File: config.mk
export PLATFORM = asap7
export DESIGN_NAME = multicycle_ctrl_flat
export DESIGN_NICKNAME = d
export VERILOG_FILES = /design/src/rtl/multicycle_pkg.sv /design/src/rtl/multicycle_ctrl_if.sv /design/src/rtl/multicycle_ctrl_decode.sv /design/src/rtl/multicycle_ctrl.sv /design/src/flat_wrapper.sv
export SDC_FILE = /design/constraint.sdc
export NUM_CORES = 1
export LEC_CHECK = 0
export BUFFER_PORTS_ARGS = -buffer_cell BUFx2_ASAP7_75t_R
export CORE_MARGIN = 1.2
export CORE_UTILIZATION = 40
export CORNER = WC
export DETAILED_ROUTE_END_ITERATION = 6
export HOLD_SLACK_MARGIN = 6.0
export MAX_ROUTING_LAYER = M5
export PLACE_DENSITY = 0.76
export SLEW_MARGIN = 20
export SYNTH_ARGS = -nofsm -noshare
export SYNTH_HDL_FRONTEND = slang
export SYNTH_SLANG_ARGS = --single-unit
export TNS_END_PERCENT = 50
File: constraint.sdc
# times in ps, capacitances in fF
create_clock -name clk -period 550 [get_ports clk]
set_input_delay 27.5 -clock clk [delete_from_list [all_inputs] [get_ports clk]]
set_output_delay 27.5 -clock clk [all_outputs]
set_load 1 [all_outputs]
File: src/rtl/multicycle_pkg.sv
// rtl/multicycle_pkg.sv - state, opcode and control-field encodings for the multicycle MIPS core
package multicycle_pkg;

    localparam int OPW     = 6;
    localparam int STATE_W = 4;

    typedef enum logic [STATE_W-1:0] {
        S_IDLE    = 4'd0,
        S_FETCH   = 4'd1,
        S_DECODE  = 4'd2,
        S_MEMADR  = 4'd3,
        S_MEMRD   = 4'd4,
        S_MEMWB   = 4'd5,
        S_MEMWR   = 4'd6,
        S_EXEC    = 4'd7,
        S_RWB     = 4'd8,
        S_BRANCH  = 4'd9,
        S_JUMP    = 4'd10,
        S_ADDI_EX = 4'd11,
        S_ADDI_WB = 4'd12
    } state_t;

    localparam logic [OPW-1:0] OP_RTYPE = 6'b000000;
    localparam logic [OPW-1:0] OP_LW    = 6'b100011;
    localparam logic [OPW-1:0] OP_SW    = 6'b101011;
    localparam logic [OPW-1:0] OP_BEQ   = 6'b000100;
    localparam logic [OPW-1:0] OP_J     = 6'b000010;
    localparam logic [OPW-1:0] OP_ADDI  = 6'b001000;

    typedef enum logic [1:0] {ALUOP_ADD = 2'b00, ALUOP_SUB = 2'b01, ALUOP_FUNCT = 2'b10} aluop_t;
    typedef enum logic [1:0] {SRCB_REGB = 2'b00, SRCB_FOUR = 2'b01, SRCB_IMM = 2'b10, SRCB_IMM_SH2 = 2'b11} srcb_t;
    typedef enum logic [1:0] {PCSRC_ALU = 2'b00, PCSRC_ALUOUT = 2'b01, PCSRC_JUMP = 2'b10} pcsrc_t;

    typedef struct packed {
        logic   pc_write;
        logic   pc_write_cond;
        logic   iord;
        logic   mem_read;
        logic   mem_write;
        logic   ir_write;
        logic   mem_to_reg;
        logic   reg_dst;
        logic   reg_write;
        logic   alu_src_a;
        srcb_t  alu_src_b;
        aluop_t alu_op;
        pcsrc_t pc_source;
        logic   instr_done;
        logic   illegal_op;
    } ctrl_t;

endpackage

File: src/rtl/multicycle_ctrl_if.sv
// rtl/multicycle_ctrl_if.sv - controller/datapath bundle; mem_ready exists only with MULTICYCLE_MEM_WAIT_EN
interface multicycle_ctrl_if;
    import multicycle_pkg::*;

    logic [OPW-1:0] Op;
    logic           Zero;
`ifdef MULTICYCLE_MEM_WAIT_EN
    logic           mem_ready;
`endif
    logic PCWrite, PCWriteCond, IorD, MemRead, MemWrite, IRWrite;
    logic MemtoReg, RegDst, RegWrite, ALUSrcA;
    logic [1:0] ALUSrcB, ALUOp, PCSource;
    logic instr_done, illegal_op;

    modport master (
        input  Op, Zero,
`ifdef MULTICYCLE_MEM_WAIT_EN
        input  mem_ready,
`endif
        output PCWrite, PCWriteCond, IorD, MemRead, MemWrite, IRWrite,
        output MemtoReg, RegDst, RegWrite, ALUSrcA, ALUSrcB, ALUOp, PCSource,
        output instr_done, illegal_op
    );

    modport slave (
        output Op, Zero,
`ifdef MULTICYCLE_MEM_WAIT_EN
        output mem_ready,
`endif
        input  PCWrite, PCWriteCond, IorD, MemRead, MemWrite, IRWrite,
        input  MemtoReg, RegDst, RegWrite, ALUSrcA, ALUSrcB, ALUOp, PCSource,
        input  instr_done, illegal_op
    );

endinterface

File: src/rtl/multicycle_ctrl_decode.sv
// rtl/multicycle_ctrl_decode.sv - combinational state -> control word; MULTICYCLE_MEM_WAIT_EN adds mem_ready gating
module multicycle_ctrl_decode
    import multicycle_pkg::*;
(
    input  state_t         state_i,
    input  logic [OPW-1:0] op_i,
`ifdef MULTICYCLE_MEM_WAIT_EN
    input  logic           mem_ready_i,
`endif
    output ctrl_t          ctrl_o
);

    logic mem_ok;
`ifdef MULTICYCLE_MEM_WAIT_EN
    assign mem_ok = mem_ready_i;
`else
    assign mem_ok = 1'b1;
`endif

    always_comb begin
        ctrl_o = '0;
        case (state_i)
            S_FETCH: begin
                ctrl_o.mem_read  = 1'b1;
                ctrl_o.alu_src_b = SRCB_FOUR;
                ctrl_o.alu_op    = ALUOP_ADD;
                // PC/IR only advance on the cycle the fetch actually completes
                ctrl_o.pc_write  = mem_ok;
                ctrl_o.ir_write  = mem_ok;
            end
            S_DECODE: begin
                ctrl_o.alu_src_b  = SRCB_IMM_SH2;
                ctrl_o.alu_op     = ALUOP_ADD;
                ctrl_o.illegal_op = !(op_i inside {OP_RTYPE, OP_LW, OP_SW, OP_BEQ, OP_J, OP_ADDI});
            end
            S_MEMADR, S_ADDI_EX: begin
                ctrl_o.alu_src_a = 1'b1;
                ctrl_o.alu_src_b = SRCB_IMM;
                ctrl_o.alu_op    = ALUOP_ADD;
            end
            S_MEMRD: begin
                ctrl_o.mem_read = 1'b1;
                ctrl_o.iord     = 1'b1;
            end
            S_MEMWB: begin
                ctrl_o.reg_write  = 1'b1;
                ctrl_o.mem_to_reg = 1'b1;
                ctrl_o.instr_done = 1'b1;
            end
            S_MEMWR: begin
                ctrl_o.mem_write  = 1'b1;
                ctrl_o.iord       = 1'b1;
                ctrl_o.instr_done = mem_ok;
            end
            S_EXEC: begin
                ctrl_o.alu_src_a = 1'b1;
                ctrl_o.alu_src_b = SRCB_REGB;
                ctrl_o.alu_op    = ALUOP_FUNCT;
            end
            S_RWB: begin
                ctrl_o.reg_write  = 1'b1;
                ctrl_o.reg_dst    = 1'b1;
                ctrl_o.instr_done = 1'b1;
            end
            S_BRANCH: begin
                ctrl_o.alu_src_a     = 1'b1;
                ctrl_o.alu_src_b     = SRCB_REGB;
                ctrl_o.alu_op        = ALUOP_SUB;
                ctrl_o.pc_write_cond = 1'b1;
                ctrl_o.pc_source     = PCSRC_ALUOUT;
                ctrl_o.instr_done    = 1'b1;
            end
            S_JUMP: begin
                ctrl_o.pc_write   = 1'b1;
                ctrl_o.pc_source  = PCSRC_JUMP;
                ctrl_o.instr_done = 1'b1;
            end
            S_ADDI_WB: begin
                ctrl_o.reg_write  = 1'b1;
                ctrl_o.instr_done = 1'b1;
            end
            default: ;
        endcase
    end

endmodule

File: src/rtl/multicycle_ctrl.sv
// rtl/multicycle_ctrl.sv - multicycle MIPS control FSM; MULTICYCLE_MEM_WAIT_EN stalls memory states on mem_ready
module multicycle_ctrl
    import multicycle_pkg::*;
(
    input  logic               clk,
    input  logic               rst_n,
    multicycle_ctrl_if.master  bus
);

    state_t state_q, state_d;
    ctrl_t  ctrl;
    logic   mem_ok;

`ifdef MULTICYCLE_MEM_WAIT_EN
    assign mem_ok = bus.mem_ready;
`else
    assign mem_ok = 1'b1;
`endif

    always_ff @(posedge clk or negedge rst_n) begin
        if (!rst_n) state_q <= S_IDLE;
        else        state_q <= state_d;
    end

    always_comb begin
        state_d = S_FETCH;
        case (state_q)
            S_IDLE:    state_d = S_FETCH;
            S_FETCH:   state_d = mem_ok ? S_DECODE : S_FETCH;
            S_DECODE: begin
                case (bus.Op)
                    OP_RTYPE:     state_d = S_EXEC;
                    OP_LW, OP_SW: state_d = S_MEMADR;
                    OP_BEQ:       state_d = S_BRANCH;
                    OP_J:         state_d = S_JUMP;
                    OP_ADDI:      state_d = S_ADDI_EX;
                    default:      state_d = S_FETCH;
                endcase
            end
            S_MEMADR:  state_d = (bus.Op == OP_LW) ? S_MEMRD : S_MEMWR;
            S_MEMRD:   state_d = mem_ok ? S_MEMWB : S_MEMRD;
            S_MEMWR:   state_d = mem_ok ? S_FETCH : S_MEMWR;
            S_EXEC:    state_d = S_RWB;
            S_ADDI_EX: state_d = S_ADDI_WB;
            // Final states and any unreachable encoding fall back to FETCH
            default:   state_d = S_FETCH;
        endcase
    end

    multicycle_ctrl_decode u_decode (
        .state_i     (state_q),
        .op_i        (bus.Op),
`ifdef MULTICYCLE_MEM_WAIT_EN
        .mem_ready_i (bus.mem_ready),
`endif
        .ctrl_o      (ctrl)
    );

    assign bus.PCWrite     = ctrl.pc_write;
    assign bus.PCWriteCond = ctrl.pc_write_cond;
    assign bus.IorD        = ctrl.iord;
    assign bus.MemRead     = ctrl.mem_read;
    assign bus.MemWrite    = ctrl.mem_write;
    assign bus.IRWrite     = ctrl.ir_write;
    assign bus.MemtoReg    = ctrl.mem_to_reg;
    assign bus.RegDst      = ctrl.reg_dst;
    assign bus.RegWrite    = ctrl.reg_write;
    assign bus.ALUSrcA     = ctrl.alu_src_a;
    assign bus.ALUSrcB     = ctrl.alu_src_b;
    assign bus.ALUOp       = ctrl.alu_op;
    assign bus.PCSource    = ctrl.pc_source;
    assign bus.instr_done  = ctrl.instr_done;
    assign bus.illegal_op  = ctrl.illegal_op;

endmodule

File: src/flat_wrapper.sv
// flat-port wrapper written by rule: the top's interface ports become plain ports
module multicycle_ctrl_flat import multicycle_pkg::*;
  (clk, rst_n, bus_Op, bus_Zero, bus_PCWrite, bus_PCWriteCond, bus_IorD, bus_MemRead, bus_MemWrite, bus_IRWrite, bus_MemtoReg, bus_RegDst, bus_RegWrite, bus_ALUSrcA, bus_ALUSrcB, bus_ALUOp, bus_PCSource, bus_instr_done, bus_illegal_op);
  multicycle_ctrl_if bus_i ();
  input  logic clk;
  input  logic rst_n;
  input wire logic [$bits(bus_i.Op)-1:0] bus_Op;
  input wire logic [$bits(bus_i.Zero)-1:0] bus_Zero;
  output wire logic [$bits(bus_i.PCWrite)-1:0] bus_PCWrite;
  output wire logic [$bits(bus_i.PCWriteCond)-1:0] bus_PCWriteCond;
  output wire logic [$bits(bus_i.IorD)-1:0] bus_IorD;
  output wire logic [$bits(bus_i.MemRead)-1:0] bus_MemRead;
  output wire logic [$bits(bus_i.MemWrite)-1:0] bus_MemWrite;
  output wire logic [$bits(bus_i.IRWrite)-1:0] bus_IRWrite;
  output wire logic [$bits(bus_i.MemtoReg)-1:0] bus_MemtoReg;
  output wire logic [$bits(bus_i.RegDst)-1:0] bus_RegDst;
  output wire logic [$bits(bus_i.RegWrite)-1:0] bus_RegWrite;
  output wire logic [$bits(bus_i.ALUSrcA)-1:0] bus_ALUSrcA;
  output wire logic [$bits(bus_i.ALUSrcB)-1:0] bus_ALUSrcB;
  output wire logic [$bits(bus_i.ALUOp)-1:0] bus_ALUOp;
  output wire logic [$bits(bus_i.PCSource)-1:0] bus_PCSource;
  output wire logic [$bits(bus_i.instr_done)-1:0] bus_instr_done;
  output wire logic [$bits(bus_i.illegal_op)-1:0] bus_illegal_op;
  assign bus_i.Op = bus_Op;
  assign bus_i.Zero = bus_Zero;
  assign bus_PCWrite = bus_i.PCWrite;
  assign bus_PCWriteCond = bus_i.PCWriteCond;
  assign bus_IorD = bus_i.IorD;
  assign bus_MemRead = bus_i.MemRead;
  assign bus_MemWrite = bus_i.MemWrite;
  assign bus_IRWrite = bus_i.IRWrite;
  assign bus_MemtoReg = bus_i.MemtoReg;
  assign bus_RegDst = bus_i.RegDst;
  assign bus_RegWrite = bus_i.RegWrite;
  assign bus_ALUSrcA = bus_i.ALUSrcA;
  assign bus_ALUSrcB = bus_i.ALUSrcB;
  assign bus_ALUOp = bus_i.ALUOp;
  assign bus_PCSource = bus_i.PCSource;
  assign bus_instr_done = bus_i.instr_done;
  assign bus_illegal_op = bus_i.illegal_op;
  multicycle_ctrl u_core (.clk(clk), .rst_n(rst_n), .bus(bus_i));
endmodule
# After elaboration in Yosys (flattened, before gate mapping)
# Cells that the tools add are included.
[op_classes] n_eq_ne=17 mux=17 n_reduce_logical=11
[ops] op="$pmux W4 S5" n=2
[ops] op="$pmux W4 S6" n=1
[ops] op="$eq A4 B4 Y1 const B" n=5
[ops] op="$eq A4 B3 Y1 const B" n=4
[ops] op="$eq A6 B6 Y1 const B" n=2
[ops] op="$mux W1" n=12
[ops] op="$reduce_or A2 Y1" n=5
[ops] op="$eq A4 B2 Y1 const B" n=2
[ops] op="$eq A6 B2 Y1 const B" n=1
[ops] op="$eq A6 B3 Y1 const B" n=1
[ops] op="$eq A6 B4 Y1 const B" n=1
[ops] op="$logic_not A6 Y1" n=1
[ops] op="$reduce_bool A6 Y1" n=1
[ops] op="$reduce_or A6 Y1" n=1
[ops] op="$eq A4 B1 Y1 const B" n=1
[ops] op="$pmux W2 S2" n=1
[ops] op="$reduce_or A4 Y1" n=1
[ops] op="$reduce_or A3 Y1" n=1
[ops] op="$mux W2" n=1
[ops] op="$logic_not A1 Y1" n=1
[totals] reg_bits=4 inputBits=9 out_inout_bits=18 wordCells=46

# Logic depth before layout (Yosys ltp)
# Gate-level depths: netlist (run 1).
[depth] depth_word=4 ltp_mapped=5 mapped_depth_nobuf=4

# Cells and area by module
# A second synthesis (run 1) with hierarchy kept.
[hier_totals] cells_unflattened=87 area_unflattened_um2=9.142
[by_module_without_submodules] module="multicycle_ctrl" n_inst=1 cells_per_inst=38 area_each_um2=4.738 seq_area_each_um2=1.516
[by_module_without_submodules] module="multicycle_ctrl_decode" n_inst=1 cells_per_inst=49 area_each_um2=4.403 seq_area_each_um2=0.000

# Least setup slack after synthesis (run 1)
# OpenSTA, ideal clock, no wires.
[synth_timing] path_type="reg-to-reg" startpoint="register u_core.state_q[1]" endpoint="register u_core.state_q[2]" setup_ps=34.6 arrival_ps=277.9 t_required_ps=515.4 path_slack_ps=237.5 stages_incl_launch_ff=5 n_path_buf=0 synth_period_minus_slack_ps=312.5 path_cell_list="DFFASRHQNx1 -> INVx1 -> AND4x1 -> AND4x1 -> AO21x1"
[synth_between] elab_chain_cells=2 elab_cells_between_ends=7 cone_classes="eq/ne: 6; mux: 1"
[synth_lines] item="start: declaration" line_no="multicycle_ctrl.sv:10" text="state_t state_q, state_d;"
[synth_lines] item="start signal: assignment" line_no="multicycle_ctrl.sv:22" text="else state_q <= state_d;"
[synth_lines] item="$eq A4 B1 Y1, or another cell as far along" line_no="multicycle_ctrl.sv:27" text="case (state_q)"
[synth_lines] item="$pmux W4 S6 (*)" line_no="multicycle_ctrl.sv:27"
[synth_lines] item="named net u_core.state_d[2]" line_no="multicycle_ctrl.sv:10"
# The timed path passes the listed nets; every way through them passes the cells marked *.

# Final worst setup path (run 1)
[layout_timing] startpoint="register u_core.state_q[0]" endpoint="output bus_PCWrite"
[layout_between] elab_chain_cells=3 elab_cells_between_ends=4 cone_classes="eq/ne: 2; mux: 1; reduce/logical: 1"
[layout_lines] item="$eq A4 B4 Y1 / $eq A4 B1 Y1 (equally long branches)" line_no="multicycle_ctrl_decode.sv:22" text="case (state_i)"
[layout_lines] item="$reduce_or A2 Y1 (no line) (*)"
[layout_lines] item="$mux W1 (*)" line_no="multicycle_ctrl_decode.sv:22"
[layout_lines] item="end: declaration" line_no="flat_wrapper.sv:9" text="output wire logic [$bits(bus_i.PCWrite)-1:0] bus_PCWrite;"
# Every way passes the cells marked *; elsewhere a longest branch is shown, timed or not.

==> summary.txt, run 1 <==
Cells and area
  – Synth-to-layout area growth: 34.09%
  – Largest regs: u_core.state_q: 4 flops
  – Flip-flop count of the largest register after layout: 4
  – Nets: between 100 and 150
  – Final Cell Area: 10.50 um^2
  – Top reg by flops: u_core.state_q
  – Layout fillers: 111
  – Share of cells above drive strength 1: 0.5000
  – Diode count: 0

Placement
  – Gpl congestion: 0.5104
  – Port Buffer Count: 25
  – Placed inst area: 10.13 um^2
  – Detailed-placement wirelength estimate: 133.2 um

Timing
  – Peak Freq: around 2300 MHz
  – Final Cycle Share: 0.7913
  – Slew Limit Fails: 0
  – Final clock skew: 1.931 ps
  – Hold slack: 15.70 ps
  – Worst-margin pin slew: 167.8 ps
  – Final hold violation count: 0
  – Minimum clock period: roughly 440 ps
  – Final setup fails: 0
  – Setup Total Neg Slack: 0 ps
  – RSZ-0062 raised after global routing: no
  – Max_slew headroom: 0.4757

Setup path
  – Cell chain of the critical path: INVx1 -> AND2x2 -> AND3x1 -> OR2x2 -> BUFx2
  – FF-to-FF Start: u_core.state_q[0]
  – WP data arrival: roughly 400 ps
  – WP buf/inv: 2
  – Crit Path Class: register to output pin
  – Reg2reg end: u_core.state_q[1]
  – Crit. End Element: output pin
  – CP max stage cell: DFFASRHQNx1
  – Slowest stage delay, CP: 141 ps
  – Slack of the worst reg-to-reg path: 189 ps
  – CP Data Required Time: 523 ps
  – CP Max Fanout: 11
  – Crit-path leading delay family: flip-flops
  – CP Launch Type: register
  – Worst R2R Path Depth: 4

Floorplan
  – Starting density of the core: 0.4419
  – FP Rows: 15
  – Die Height: 6.824 um
  – Die area: 46.57 um^2
  – Die width: ~7 um
  – CORE AREA: 17.71 um^2
  – I/O pins: 27

Yosys
  – Largest area contributor in the synthesized netlist: DFFASRHQNx1
  – Post-synthesis async set-or-reset flop share: 1.000
  – Yosys top cell area share: 0.1937
  – Seq/Total Area, Yosys: 0.1937
  – Total of warnings raised by yosys: 1
  – Main synth FF type: DFFASRHQNx1
  – Post-Syn Instances: 72
  – Commonest cells in the netlist: AND2x2 (7), AND4x1 (7), BUFx2 (7), INVx1 (7)
  – Mapped Area: approximately 7.8 um^2
  – Yosys reg bits: 4
  – Top cells by area, synth: DFFASRHQNx1 (19%), AND4x1 (9.1%), AND2x2 (7.8%)
  – Netlist cell types: 27
  – Syn_area_per_cell: 0.1087 um^2

Pwr
  – Register share of total power: 0.213
  – Lkg Pwr: 119.8 nW
  – Int Power: 52.52 uW
  – Net Sw Frac: 0.4059
  – Maximum VDD drop: 0.002714 V
  – Switching pwr: 35.96 uW
  – Clk pwr share: 0.074
  – Combinational Power Share: 0.713
  – Pwr dens: 8441 mW/mm^2

CTS
  – CTS Buf Count: 3
  – # clock sinks: 4
  – CTS tree: built
  – Root buffer cell: BUFx2
  – Max clock buf depth: 2
  – H-tree levels: 1
  – Post-CTS sizing: 0
  – Clock transition at path regs: 14 ps
  – Worst-skew pair later-pin latency: 49 ps

Drt
  – First-iteration detailed-routing DRC count: 24
  – Detail Route M4 WL: roughly 14 um
  – M3 wire length: 79 um
  – DR WL/cell: between 1 and 1.5 um
  – DRT M2 WL: between 60 and 70 um
  – DRC viols: 0
  – DRT antenna net count: 0
  – Routed via count: 717
  – Number of vias per cell: 5.602
  – Final WL: 163 um
  – Drt pass-1 iters: 2

GRT
  – Total track usage: 0.05749
  – First-pass GRT wire length: approximately 260 um
  – Largest net degree at the start of global routing: 16
  – Number of global-route vias before repair: 701
  – Grt total ovfl: 0

Flow run
  – Max_cap viols: 0

Run status
  – Status: finished, final reports clean

Hold path
  – Hold Path Class: primary input to asynchronous set/reset pin
-- worst register-to-register path: cells and delay by family, from the launching register on --
kind,cells,stage delay [ps]
compound gates,1,57
simple gates,2,99
buf+inv,1,55
flops,1,139
-- worst max path at each step --
stage | from | end | slack [ps] | depth (start not counted)
2_1_floorplan | u_core.state_q[1] | u_core.state_q[2] | 238 | 4
3_3_place_gp | u_core.state_q[0] | bus_MemRead | 172 | 5
3_5_place_dp | u_core.state_q[0] | bus_PCWrite | 167 | 5
4_1_cts | u_core.state_q[0] | bus_PCWrite | 114 | 5
5_1_grt | u_core.state_q[0] | bus_PCWrite | 96 | 5
6_report | u_core.state_q[0] | bus_PCWrite | 115 | 5
-- kinds of logic after synthesis --
family,Yosys count,share of synthesized area
buf+inv,16,0.1229
compound gates,14,0.1937
xor+xnor,4,0.08194
other cells,1,0.005587
simple gates,32,0.3855
fa+ha+maj,1,0.01676
flops,4,0.1937
-- layer usage --
metal,vias up,track usage,share of wire
M4,10,0.01237,0.086
M1,297,-,-
M7,-,-,0
M3,36,0.09262,0.48
M2,374,0.08663,0.38
M6,0,-,0
M5,0,0.02250,0.037
-- through the flow --
| step | util | instances | setup slack (ps) | total power, mW |
|---|---|---|---|---|
| after floorplan | - | 75 | 237.5 | 0.06773 |
| after global placement | 0.5720 | 123 | 172.0 | 0.08171 |
| after detailed placement | 0.5720 | 123 | 167.2 | 0.08246 |
| after CTS | 0.5926 | 128 | 113.5 | 0.08928 |
| after global routing | 0.5926 | 128 | 95.86 | 0.09337 |
| final | 0.5926 | 128 | 114.8 | 0.08861 |
-- power by group through the flow --
stage | sequential, mW | clock [mW] | combinational (mW)
floorplan | 0.0130 | 0 | 0.0548
global placement | 0.0188 | 0 | 0.0629
detailed placement | 0.0191 | 0 | 0.0634
CTS | 0.0189 | 0.00668 | 0.0636
global route | 0.0195 | 0.00708 | 0.0668
finish | 0.0189 | 0.00658 | 0.0631
-- layout by cell type, fill, tap and decap left out, types with 2 or more instances in the layout --
cell	instances
BUFx2	31
INVx1	7
AND2x2	7
AND4x1	7
AND3x1	6
AO21x1	6
NOR2x1	5
DFFASRHQNx1	4
TIEHIx1	4
XOR2x2	3
OA211x2	2
OR2x2	2
-- area by class of cell --
| class | instances | area (um^2) | share of cell area |
|---|---|---|---|
| tie | 4 | 0.1750 | 0.01667 |
| inverter | 8 | 0.3645 | 0.03472 |
| timing repair buffer | 28 | 2.041 | 0.1944 |
| tap | 30 | 0.8748 | 0.08333 |
| clock buffer | 3 | 0.2187 | 0.02083 |
| multi-input combinational | 51 | 5.307 | 0.5056 |
| sequential | 4 | 1.516 | 0.1444 |
-- repair_timing --
action | CTS | global route
setup buffers | 0 | 0
endpoints found under the hold margin | 4 | 0
hold buffers | 2 | 0
Note: power is estimated with default switching activity, not from simulation.
==> run 2, diff against run 1 <==
clock period = 433 ps   (was 550 ps; I/O delays follow)
==> run 2 against run 1 <==
  * Clock skew grew 0.17 ps
  * Sequential power grew 3%
  * Critical path depth shrank 1
  * Final cell count up 1.6%
  * Combinational power up 37%
  * Flip-flop and latch count stayed put
  * Setup slack lost 63 ps
  * First-iteration DRC count is 38% higher
==> summary.txt, run 2 (synthesis results as in run 1) <==
Run status
  – Status: finished, final reports clean (unchanged)

Drt
  – Final WL: 159 um (was 163 um)
  – Top sig layer: M5 (unchanged)
  – Routed via count: 726 (was 717)
  – DR WL/cell: 1.223 um (was 1.273 um)
  – First-iteration detailed-routing DRC count: 33 (was 24)
  – M3 wire length: 75 um (was 79 um)
  – DRT M2 WL: 53 um (was 62 um)
  – Drt pass-1 iters: 2 (unchanged)
  – DRT antenna net count: 0 (unchanged)
  – DRC viols: 0 (unchanged)
  – Detail Route M4 WL: 19 um (was 14 um)
  – Number of vias per cell: 5.585 (was 5.602)

Timing
  – Final WS setup: 51.36 ps (was 114.8 ps)
  – Peak Freq: 2620 MHz
  – Slew Limit Fails: 0 (unchanged)
  – Minimum clock period: 381.6 ps
  – Final Cycle Share: 0.8814
  – Max_slew headroom: 0.5687 (was 0.4757)
  – Worst-margin pin slew: 138.0 ps (was 167.8 ps)
  – RSZ-0062 raised after global routing: no (unchanged)
  – Setup Total Neg Slack: 0 ps (unchanged)
  – Final clock skew: 2.105 ps (was 1.931 ps)
  – Final setup fails: 0 (unchanged)
  – Final hold violation count: 0 (unchanged)
  – Hold slack: 9.170 ps (was 15.70 ps)

Cells and area
  – Flip-flop count of the largest register after layout: 4 (unchanged)
  – Share of cells above drive strength 1: 0.5100 (was 0.5000)
  – Final Cell Area: 10.64 um^2 (was 10.50 um^2)
  – Synth-to-layout area growth: 35.95% (was 34.09%)
  – Non-Filler Instances: 130 (was 128)
  – Largest regs: u_core.state_q: 4 flops (unchanged)
  – Finished Core Util: 0.6008 (was 0.5926)
  – Multi-input logic area: 5.307 um^2 (unchanged)
  – Nets: 111 (was 109)
  – Most frequent cells in the layout: BUFx2 (33), INVx1 (7), AND2x2 (7), AND4x1 (7) (was BUFx2 (31), INVx1 (7), AND2x2 (7), AND4x1 (7))
  – Layout fillers: 113 (was 111)
  – Sequential cell area: 1.516 um^2 (unchanged)
  – Diode count: 0 (unchanged)
  – Top reg by flops: u_core.state_q (unchanged)
  – Most common cell after layout, fill and taps aside: BUFx2 (unchanged)

Setup path
  – CP max stage cell: DFFASRHQNx1 (unchanged)
  – Crit-path leading delay family: flip-flops (unchanged)
  – WP data arrival: 360 ps (was 408 ps)
  – CP Data Required Time: 411 ps (was 523 ps)
  – Crit. End Element: output pin (unchanged)
  – CP Max Fanout: 12 (was 11)
  – Cell chain of the critical path: AND2x2 -> AND3x1 -> OR2x2 -> BUFx2 (was INVx1 -> AND2x2 -> AND3x1 -> OR2x2 -> BUFx2)
  – Crit Path Class: register to output pin (unchanged)
  – WP buf/inv: 1 (was 2)
  – Slowest stage delay, CP: 140 ps (was 141 ps)
  – CP Launch Type: register (unchanged)

Hold path
  – Hold Path Class: primary input to asynchronous set/reset pin (unchanged)

Floorplan
  – Starting density of the core: 0.4419 (unchanged)
  – Die Height: 6.824 um (unchanged)
  – I/O pins: 27 (unchanged)
  – Die width: 6.824 um (unchanged)
  – Die area: 46.57 um^2 (unchanged)
  – CORE AREA: 17.71 um^2 (unchanged)
  – FP Rows: 15 (unchanged)

Placement
  – Gpl congestion: 0.5200 (was 0.5104)
  – Detailed-placement wirelength estimate: 132.7 um (was 133.2 um)
  – Placed inst area: 10.28 um^2 (was 10.13 um^2)
  – Port Buffer Count: 25 (unchanged)
  – DP Worst Slack: 99.53 ps (was 167.2 ps)
  – Post-Place Cells: 125 (was 123)

CTS
  – Root buffer cell: BUFx2 (unchanged)
  – CTS tree: built (unchanged)
  – Worst-skew pair later-pin latency: 49 ps (about the same)
  – CTS Buf Count: 3 (unchanged)
  – Clock transition at path regs: 14 ps (about the same)
  – Max clock buf depth: 2 (unchanged)
  – H-tree levels: 1 (unchanged)
  – # clock sinks: 4 (unchanged)
  – Setup bufs post-CTS: 0 (unchanged)

Pwr
  – Pwr dens: 10,740 mW/mm^2 (was 8441 mW/mm^2)
  – Maximum VDD drop: 0.004215 V (was 0.002714 V)
  – Power Total: 114.3 uW (was 88.61 uW)
  – Lkg Pwr: 122.2 nW (was 119.8 nW)

GRT
  – Total track usage: 0.05792 (was 0.05749)
  – Grt total ovfl: 0 (unchanged)
  – Largest net degree at the start of global routing: 13 (was 16)
  – First-pass GRT wire length: 262 um (was 264 um)
  – Number of global-route vias before repair: 692 (was 701)

Flow run
  – Max_cap viols: 0 (unchanged)
[run 2: routing by layer]
layer | GRT usage | vias up
M7 | - | -
M6 | - | 0
M5 | 0.02740 | 0
M4 | 0.01998 | 14
M3 | 0.08755 | 50
M2 | 0.08326 | 361
M1 | - | 301
[run 2: path summary, 6_finish.rpt]
kind / start / end / slack, ps / cells past startpoint
min in group clk: bus_Op[3] / u_core.state_q[2] / 22 / 3
worst max-delay path: u_core.state_q[2] / bus_MemRead / 51 / 4
worst max register to register: u_core.state_q[1] / u_core.state_q[2] / 97 / 4
worst min register to register: u_core.state_q[0] / u_core.state_q[0] / 114 / 2
worst min-delay path: rst_n / u_core.state_q[2] / 9 / 3
max in group asynchronous: rst_n / u_core.state_q[1] / 407 / 3
[run 2: worst min-delay path, stage by stage]
cell and delay [ps]:
BUFx2 19, BUFx2 23, BUFx2 30
[run 2: repair_timing]
item                      CTS  global route
gates resized for setup     0             0
hold endpoints to repair    4             0
hold buffers                2             0
[run 2: where the power goes]
part           leakage, nW  internal, mW  switching (mW)
sequential            9.10        0.0139         0.00561
combinational          110        0.0486          0.0375
clock                 2.83       0.00541         0.00307
[run 2: layout make-up]
cell class	count	area share
Clock buffer	3	0.02055
Tap cell	30	0.08219
Sequential cell	4	0.1425
Inverter	8	0.03425
Tie cell	4	0.01644
Multi-Input combinational cell	51	0.4986
Timing Repair Buffer	30	0.2055
